[src/rtl/sc_pointdowncounter.sv]
// -----------------------------------------------------------------------------
// sc_pointdowncounter
//
// Loadable, saturating down counter that consumes points (lives, remaining
// moves, ...) one per request. Each falling edge of the active-low request
// strobe removes one point. When the count reaches zero, the block raises a
// level flag. A decrement that takes the count from 1 to 0 also produces a
// one-cycle expiry pulse.
//
// Optional feature, controlled by the macro SC_POINTDOWNCOUNTER_AUTORELOAD_EN:
//   defined   : at the edge after an expiry, the count reloads INITVALUE.
//               A load or reset in that cycle takes priority.
//   undefined : the EMPTY state is held until a load or reset.
//
// Parameters
//   POINTDOWNCOUNTER_DATAWIDTH  width of the count and load buses
//   POINTDOWNCOUNTER_INITVALUE  value taken on reset (and on auto-reload)
//
// Ports
//   SC_POINTDOWNCOUNTER_CLOCK_50        in   system clock, rising edge
//   SC_POINTDOWNCOUNTER_RESET_InHigh    in   synchronous active-high reset
//   SC_POINTDOWNCOUNTER_load_InLow      in   active-low load strobe
//   SC_POINTDOWNCOUNTER_data_InBUS      in   load value
//   SC_POINTDOWNCOUNTER_downcount_InLow in   active-low decrement request
//                                            (edge detected)
//   SC_POINTDOWNCOUNTER_data_OutBUS     out  current count (registered)
//   SC_POINTDOWNCOUNTER_zero_OutHigh    out  high while count == 0
//   SC_POINTDOWNCOUNTER_expired_OutHigh out  one-cycle pulse on 1 -> 0
// -----------------------------------------------------------------------------
module sc_pointdowncounter #(
    parameter int unsigned POINTDOWNCOUNTER_DATAWIDTH = 8,
    parameter logic [POINTDOWNCOUNTER_DATAWIDTH-1:0] POINTDOWNCOUNTER_INITVALUE = 8'd9
) (
    input  logic                                  SC_POINTDOWNCOUNTER_CLOCK_50,
    input  logic                                  SC_POINTDOWNCOUNTER_RESET_InHigh,
    input  logic                                  SC_POINTDOWNCOUNTER_load_InLow,
    input  logic [POINTDOWNCOUNTER_DATAWIDTH-1:0] SC_POINTDOWNCOUNTER_data_InBUS,
    input  logic                                  SC_POINTDOWNCOUNTER_downcount_InLow,
    output logic [POINTDOWNCOUNTER_DATAWIDTH-1:0] SC_POINTDOWNCOUNTER_data_OutBUS,
    output logic                                  SC_POINTDOWNCOUNTER_zero_OutHigh,
    output logic                                  SC_POINTDOWNCOUNTER_expired_OutHigh
);

    localparam int unsigned DW = POINTDOWNCOUNTER_DATAWIDTH;
    localparam logic [DW-1:0] CNT_ONE = {{(DW-1){1'b0}}, 1'b1};

    typedef enum logic {
        ST_RUN   = 1'b0,
        ST_EMPTY = 1'b1
    } state_t;

    localparam state_t INIT_STATE =
        (POINTDOWNCOUNTER_INITVALUE != '0) ? ST_RUN : ST_EMPTY;

    state_t         state_q, state_d;
    logic [DW-1:0]  count_q, count_d;
    logic           expired_q, expired_d;
    logic           hist_q, hist_d;
    logic           armed_q, armed_d;
    logic           dec_event;

    // The history flop resets to 1 so it reads as "inactive". On its own,
    // that would turn a request still held low across reset into a falling
    // edge. armed_q holds off edge detection until the request has been
    // seen high at or after the reset edge. After that, it stays set.
    assign dec_event = ~SC_POINTDOWNCOUNTER_downcount_InLow & hist_q & armed_q;

    // ------------------------------------------------------------------
    // State register
    // ------------------------------------------------------------------
    always_ff @(posedge SC_POINTDOWNCOUNTER_CLOCK_50) begin
        if (SC_POINTDOWNCOUNTER_RESET_InHigh) begin
            state_q   <= INIT_STATE;
            count_q   <= POINTDOWNCOUNTER_INITVALUE;
            expired_q <= 1'b0;
            hist_q    <= 1'b1;
            armed_q   <= SC_POINTDOWNCOUNTER_downcount_InLow;
        end else begin
            state_q   <= state_d;
            count_q   <= count_d;
            expired_q <= expired_d;
            hist_q    <= hist_d;
            armed_q   <= armed_d;
        end
    end

    // ------------------------------------------------------------------
    // Next-state logic: load > (auto-reload) > decrement event
    // ------------------------------------------------------------------
    always_comb begin
        state_d   = state_q;
        count_d   = count_q;
        expired_d = 1'b0;
        // The history always follows the request, even when a load
        // discards the edge, so that edge is not replayed later.
        hist_d    = SC_POINTDOWNCOUNTER_downcount_InLow;
        armed_d   = armed_q | SC_POINTDOWNCOUNTER_downcount_InLow;

        if (!SC_POINTDOWNCOUNTER_load_InLow) begin
            count_d = SC_POINTDOWNCOUNTER_data_InBUS;
            state_d = (SC_POINTDOWNCOUNTER_data_InBUS != '0) ? ST_RUN : ST_EMPTY;
        end else begin
`ifdef SC_POINTDOWNCOUNTER_AUTORELOAD_EN
            // expired_q is set only when a decrement reaches EMPTY.
            // EMPTY entered through a load or reset therefore never reloads.
            if (expired_q) begin
                count_d = POINTDOWNCOUNTER_INITVALUE;
                state_d = INIT_STATE;
            end else
`endif
            if (dec_event) begin
                unique case (state_q)
                    ST_RUN: begin
                        count_d = count_q - CNT_ONE;
                        if (count_q == CNT_ONE) begin
                            state_d   = ST_EMPTY;
                            expired_d = 1'b1;
                        end
                    end
                    ST_EMPTY: begin
                        // Saturate at zero: no wrap and no expiry pulse.
                        count_d = count_q;
                    end
                    default: begin
                        count_d = count_q;
                    end
                endcase
            end
        end
    end

    // ------------------------------------------------------------------
    // Outputs
    // ------------------------------------------------------------------
    assign SC_POINTDOWNCOUNTER_data_OutBUS     = count_q;
    assign SC_POINTDOWNCOUNTER_zero_OutHigh    = (count_q == '0);
    assign SC_POINTDOWNCOUNTER_expired_OutHigh = expired_q;

endmodule

[config.mk]
export PLATFORM = asap7
export DESIGN_NAME = sc_pointdowncounter
export DESIGN_NICKNAME = d
export VERILOG_FILES = /design/src/rtl/sc_pointdowncounter.sv
export SDC_FILE = /design/constraint.sdc
export NUM_CORES = 1
export LEC_CHECK = 0
export BUFFER_PORTS_ARGS = -buffer_cell BUFx2_ASAP7_75t_R
export CAP_MARGIN = 20
export CORE_UTILIZATION = 50
export CORNER = BC
export CTS_BUF_LIST = BUFx4_ASAP7_75t_R BUFx8_ASAP7_75t_R
export CTS_CLUSTER_SIZE = 25
export DETAILED_ROUTE_END_ITERATION = 7
export PLACE_DENSITY = 0.77
export SYNTH_ARGS = -nofsm -noshare
export SYNTH_HDL_FRONTEND = slang
export SYNTH_SLANG_ARGS = --single-unit
[constraint.sdc]
# times in ps, capacitances in fF
create_clock -name SC_POINTDOWNCOUNTER_CLOCK_50 -period 180 [get_ports SC_POINTDOWNCOUNTER_CLOCK_50]
set_input_delay 18 -clock SC_POINTDOWNCOUNTER_CLOCK_50 [delete_from_list [all_inputs] [get_ports SC_POINTDOWNCOUNTER_CLOCK_50]]
set_output_delay 18 -clock SC_POINTDOWNCOUNTER_CLOCK_50 [all_outputs]
set_load 3 [all_outputs]
==> impl_metrics.csv, run 1 <==
group,metric,value,unit
run_status,outcome,"finished, final reports clean",
hold_path,hold_path_depth,3,
global_routing,grt_max_degree,14,
setup_path,r2r_end,"SC_POINTDOWNCOUNTER_data_OutBUS[4]",
synthesis,yosysTopAreaCell,"DFFHQNx1",
setup_path,r2r-start,"SC_POINTDOWNCOUNTER_data_OutBUS[3]",
cells_and_area,drive_above_1_share,49.11,%
global_routing,grt_pass1_vias,873,
die,coreArea,19.36,um2
place,place_congestion,0.4984,
setup_path,cp-start-kind,"flop",
setup_path,r2r_setup_slack,31,ps
sta,fin_crit,174.9,ps
sta,fin_crit_sh,97.17,%
synthesis,synth_compound_area_share,24.68,%
drt,wl_m2,72,um
sta,slew_headroom,77.42,%
synthesis,async_flop_share,0,%
clock_tree,clockBufferDepth,2,
place,dp.cells,134,
synthesis,ys_warn_count,1,
drt,highest_layer,"M5",
clock_tree,clk_latency,36,ps
setup_path,arrival,157,ps
sta,setup_ws,5.087,ps
sta,fin_worst_skew,1.303,ps
synthesis,synthFlopType,"DFFHQNx1",
die,ioPinCount,22,
synthesis,synth.distinct_cells,26,
setup_path,cp-end-kind,"output port",
drt,drt_iter0_markers,28,
sta,fmax,5717,MHz
die,die-area,42.69,um2
power_and_ir_drop,p_total,0.2803,mW
synthesis,yosys-top-cells-area,"DFFHQNx1, AO21x1, AND2x2, INVx1, AND3x1",
synthesis,synth_nets,93,
synthesis,synth_top_area_share,34.04,%
sta,finalMaxSlewViolations,0,
cells_and_area,syn_to_final_growth,33.19,%
power_and_ir_drop,p_leak,8.553,nW
clock_tree,cts_max_level,1,
global_routing,overflow,0,
synthesis,synth_fa_ha_area_share,0,%
clock_tree,cts.clk_slew.worst_paths,13,ps
global_routing,grt_util_all_layers,6.954,%
synthesis,synth_comb_area_leader,"simple AND/OR/NAND/NOR gates",
synthesis,synth-seq-area-share,34.04,%
drt,via_per_inst,5.889,
drt,wl,222,um
sta,final-setup-viol-count,0,
clock_tree,cts_root_buffer,"BUFx4",
die,die_w,6.534,um
synthesis,avgSynthCellArea,0.1269,um2
synthesis,synth_area,10.28,um2
drt,ant_nets,0,
setup_path,cp_data_required_time,162,ps
place,place_ws,25.74,ps
drt,drtPass1Iterations,4,
synthesis,yosysMostFrequentCell,"INVx1",
sta,worst_slew_pin_slew,72.27,ps
cells_and_area,diodes,0,
setup_path,critPathMaxFanout,3,
drt,wl_per_cell,1.542,um
synthesis,yosys-top-cells-count,"INVx1, DFFHQNx1, AO21x1, AND2x2, AND3x1",
power_and_ir_drop,power_density,20480,nW/um2
die,row_count,16,
synthesis,syn_inst,81,
power_and_ir_drop,vdd_drop_max,0.008707,V
place,portBuffers,21,
clock_tree,numClockSinks,12,
sta,rsz0062_at_grt,"false",
clock_tree,tritoncts,"built",
synthesis,synth-xor-area-share,6.525,%
sta,hold_violations,0,
drt,m4_length,25,um
flow_run,maxCapViolations,0,
drt,vias,848,
hold_path,hold_end,"SC_POINTDOWNCOUNTER_data_OutBUS[2]",
clock_tree,cts_inserted_buffers,3,
place,place_hpwl,165.4,um
die,fp.dieH,6.534,um
synthesis,yosys_register_bits,12,
die,start_util,53.09,%
drt,drcViolationCount,0,
hold_path,min-delay-start,"SC_POINTDOWNCOUNTER_data_InBUS[2]",
setup_path,path_class,"reg2out",
global_routing,grt_first_pass_wirelength,371,um
hold_path,hp-class,"in2reg",
synthesis,yosys.area_share.simple,26.10,%
sta,totalNegativeSetupSlack,0,ps
setup_path,reg2reg_depth,5,
cells_and_area,nets,125,
drt,wl_m3,110,um
cells_and_area,fin_cells,144,
[where the power goes]
group | total, mW | internal, mW | switching [mW]
registers | 0.113 | 0.107 | 0.00559
logic | 0.0675 | 0.0352 | 0.0323
clock network | 0.0999 | 0.0646 | 0.0353
total | 0.280 | 0.207 | 0.0732
[worst max-delay path: stages (launching register included)]
cell and delay [ps]:
DFFHQNx1 40, BUFx3 15, AND2x2 17, AND2x2 16
AND3x1 18, BUFx3 15
[through the flow]
step                cell area, um2  utilization, %  hold slack (ps)
floorplan                    10.28               -            19.98
global placement             12.68           65.51            36.75
detailed placement           12.68           65.51            36.63
CTS                          13.68           70.63            4.618
global route                 13.69           70.71            4.880
finish                       13.69           70.71            4.931
[registers in the layout, indices dropped and copies added (netlist names)]
signal and flops:
SC_POINTDOWNCOUNTER_data_OutBUS 8, hist_q 1, state_q 1, SC_POINTDOWNCOUNTER_expired_OutHigh 1
armed_q 1
[layer usage]
layer	global-route usage, %	vias to the layer above
M1	-	343
M3	14.25	55
M6	0	0
M7	0	-
M5	3.176	0
M4	3.100	16
M2	13.33	434
[cells in the final DEF, fill, tap and decap left out, types with 6 or more instances in the layout]
cell type / netlist / routed
AND3x1: 6 / 6
DFFHQNx1: 12 / 11
AO21x1: 9 / 9
AND2x2: 7 / 7
BUFx2: 0 / 22
INVx1: 13 / 13
BUFx3: 2 / 8
[how the worst max path moves through the flow]
| stage | startpoint | endpoint | cells past startpoint |
|---|---|---|---|
| 6_report | SC_POINTDOWNCOUNTER_data_OutBUS[4] | SC_POINTDOWNCOUNTER_zero_OutHigh | 5 |
| 5_1_grt | SC_POINTDOWNCOUNTER_data_OutBUS[4] | SC_POINTDOWNCOUNTER_zero_OutHigh | 5 |
| 2_1_floorplan | SC_POINTDOWNCOUNTER_data_OutBUS[0] | SC_POINTDOWNCOUNTER_data_OutBUS[4] | 4 |
| 4_1_cts | SC_POINTDOWNCOUNTER_data_OutBUS[4] | SC_POINTDOWNCOUNTER_zero_OutHigh | 5 |
| 3_5_place_dp | SC_POINTDOWNCOUNTER_data_OutBUS[1] | SC_POINTDOWNCOUNTER_data_OutBUS[4] | 4 |
| 3_3_place_gp | SC_POINTDOWNCOUNTER_data_OutBUS[1] | SC_POINTDOWNCOUNTER_data_OutBUS[4] | 4 |
[kinds of logic after synthesis]
group,count (synthesis)
DFF,12
AOI/OAI and AO/OA,23
buffers and inverters,16
xor gates and xnor gates,4
and+or+nand+nor,26
[timing repair]
item                       CTS  global route
gates resized for setup      1             1
hold endpoints to repair     2             0
pin swaps                    1             0
hold buffers                 2             0
setup endpoints to repair    1             1
setup buffers                4             0
[area by class of cell]
cell class                      count  area, um2
Multi-Input combinational cell     53      5.890
Fill cell                         113      5.672
Sequential cell                    12      3.514
Timing Repair Buffer               30      2.304
Tap cell                           32     0.9331
Inverter                           13     0.5686
Clock buffer                        4     0.4811
No activity file was read; power rests on OpenSTA's default activity.
==> run 2: changes to the inputs <==
==> constraint.sdc (replaced) <==
# times in ps, capacitances in fF
create_clock -name SC_POINTDOWNCOUNTER_CLOCK_50 -period 200 [get_ports SC_POINTDOWNCOUNTER_CLOCK_50]
set_input_delay 20 -clock SC_POINTDOWNCOUNTER_CLOCK_50 [delete_from_list [all_inputs] [get_ports SC_POINTDOWNCOUNTER_CLOCK_50]]
set_output_delay 20 -clock SC_POINTDOWNCOUNTER_CLOCK_50 [all_outputs]
set_load 3 [all_outputs]
==> run 2 against run 1 <==
Net effect: non-clock buffer count fell by 9; via count fell by 3.2%; critical endpoint unchanged; worst hold slack got worse by 4.3 ps; die area did not move; cell area fell by 6.9%; clock skew rose by 0.11 ps; power fell by 21%; largest power group unchanged; setup slack improved by 0.22 ps; critical path type unchanged; sequential share of layout area rose by 1.9 points; combinational power fell by 24%; cell count fell by 6.9%.
==> impl_metrics.csv, run 2 (synthesis gave the netlist of run 1 again) <==
group,metric,value,unit
global_routing,grt_first_pass_wirelength,334,um
die,coreArea,19.36,um2
sta,fin_crit,194.7,ps
clock_tree,cts_max_level,1,
drt,wl_per_cell,1.537,um
power_and_ir_drop,vdd_drop_max,0.005170,V
place,place_ws,41.11,ps
cells_and_area,mostFrequentLayoutCells,"BUFx2, INVx1, DFFHQNx1",
drt,wl,206,um
sta,totalNegativeSetupSlack,0,ps
cells_and_area,multi_input_area,5.890,um2
sta,setup_ws,5.311,ps
place,place_congestion,0.4907,
clock_tree,cts_root_buffer,"BUFx4",
global_routing,grt.busiest_layer,"M3",
cells_and_area,fin_cells,134,
cells_and_area,largest_register_ffs,8,
setup_path,cp-start-kind,"flop",
setup_path,r2r_setup_slack,48,ps
power_and_ir_drop,power_density,17340,nW/um2
global_routing,grtUsagem4,2.900,%
power_and_ir_drop,power.share.clock,29.5,%
die,ioPinCount,22,
cells_and_area,regArea,3.514,um2
cells_and_area,nets,116,
drt,drcViolationCount,0,
clock_tree,clk_latency,36,ps
clock_tree,clockBufferDepth,2,
place,portBuffers,21,
global_routing,grtUsagem3,12.75,%
die,die_w,6.534,um
power_and_ir_drop,p_sw,0.06148,mW
die,die-area,42.69,um2
clock_tree,cts_inserted_buffers,3,
global_routing,grt_pass1_vias,809,
clock_tree,numClockSinks,12,
hold_path,hp-class,"in2reg",
cells_and_area,final_common_cell,"BUFx2",
place,dp.cells,131,
cells_and_area,syn_to_final_growth,23.97,%
sta,finalMaxSlewViolations,0,
global_routing,overflow,0,
sta,fin_crit_sh,97.34,%
sta,hold_violations,0,
setup_path,cp-end-kind,"output port",
clock_tree,cts.clk_slew.worst_paths,13,ps
global_routing,grt_util_all_layers,6.203,%
sta,fmax,5136,MHz
setup_path,cp_data_required_time,180,ps
clock_tree,tritoncts,"built",
drt,drt_iter0_markers,13,
die,start_util,53.09,%
place,place_hpwl,165,um
sta,rsz0062_at_grt,"false",
setup_path,path_class,"reg2out",
power_and_ir_drop,p_comb_share,23.1,%
cells_and_area,fillers,107,
sta,final-setup-viol-count,0,
sta,fin_worst_skew,1.416,ps
power_and_ir_drop,power.internal,0.1595,mW
die,fp.dieH,6.534,um
drt,via_per_inst,6.127,
flow_run,maxCapViolations,0,
drt,drtPass1Iterations,2,
sta,worst_slew_pin_slew,71.53,ps
die,row_count,16,
cells_and_area,drive_above_1_share,44.12,%
drt,ant_nets,0,
power_and_ir_drop,p_leak,7.545,nW
global_routing,grt_max_degree,14,
power_and_ir_drop,switching_share,27.82,%
global_routing,use_m2,12.04,%
run_status,outcome,"finished, final reports clean",
setup_path,arrival,175,ps
cells_and_area,diodes,0,
sta,slew_headroom,77.65,%
drt,vias,821,
setup_path,critPathMaxFanout,6,
power_and_ir_drop,pwr-share-seq,47.5,%
power_and_ir_drop,p_total,0.2210,mW
## run 2: cell types whose count changed in the layout (fill, tap and decap cells not counted)
cell   delta
BUFx2     -1
BUFx3     -8
BUFx8     -1
## run 2: critical path: stages, from the launching register on
cell,delay [ps]
DFFHQNx1,50
AND4x2,36
AND2x2,18
AND3x1,17
BUFx2,17
## run 2: area by class of cell
cell class                      count  share of cell area (%)
Inverter                           13                   4.462
Multi-Input combinational cell     53                   46.22
Timing Repair Buffer               21                   12.01
Tap cell                           32                   7.323
Sequential cell                    12                   27.57
Clock buffer                        3                   2.403
## run 2: worst paths after layout
path	depth (start not counted)	to	start
hold reg to reg	2	armed_q	armed_q
setup reg to reg	4	SC_POINTDOWNCOUNTER_data_OutBUS[4]	SC_POINTDOWNCOUNTER_data_OutBUS[1]
setup / recovery	4	SC_POINTDOWNCOUNTER_zero_OutHigh	SC_POINTDOWNCOUNTER_data_OutBUS[1]
hold / removal	2	armed_q	SC_POINTDOWNCOUNTER_downcount_InLow
## run 2: what timing repair did
action	in CTS	in global routing
gates resized for setup	0	1
setup buffers	0	0
hold buffers	0	0
setup endpoints to repair	0	1
## run 2: metrics by stage
stage	area (um2)	util (%)	hold WS (ps)
6_report	12.74	65.81	0.5950
5_1_grt	12.74	65.81	0.8459
4_1_cts	12.73	65.74	0.6599
3_5_place_dp	12.42	64.16	38.70
3_3_place_gp	12.42	64.16	38.67
2_1_floorplan	10.28	-	21.98
## run 2: per-layer routing
metal | vias up | wire [um]
M6 | 0 | 0
M3 | 51 | 102
M2 | 427 | 75
M1 | 327 | -
M4 | 16 | 18
M7 | - | 0
M5 | 0 | 9
## run 2: power by group through the flow
stage	combinational (mW)	sequential, mW	clock (mW)
6_report	0.0510	0.105	0.0651
5_1_grt	0.0530	0.105	0.0677
4_1_cts	0.0511	0.105	0.0650
3_5_place_dp	0.0509	0.107	0
3_3_place_gp	0.0509	0.107	0
2_1_floorplan	0.0394	0.106	0
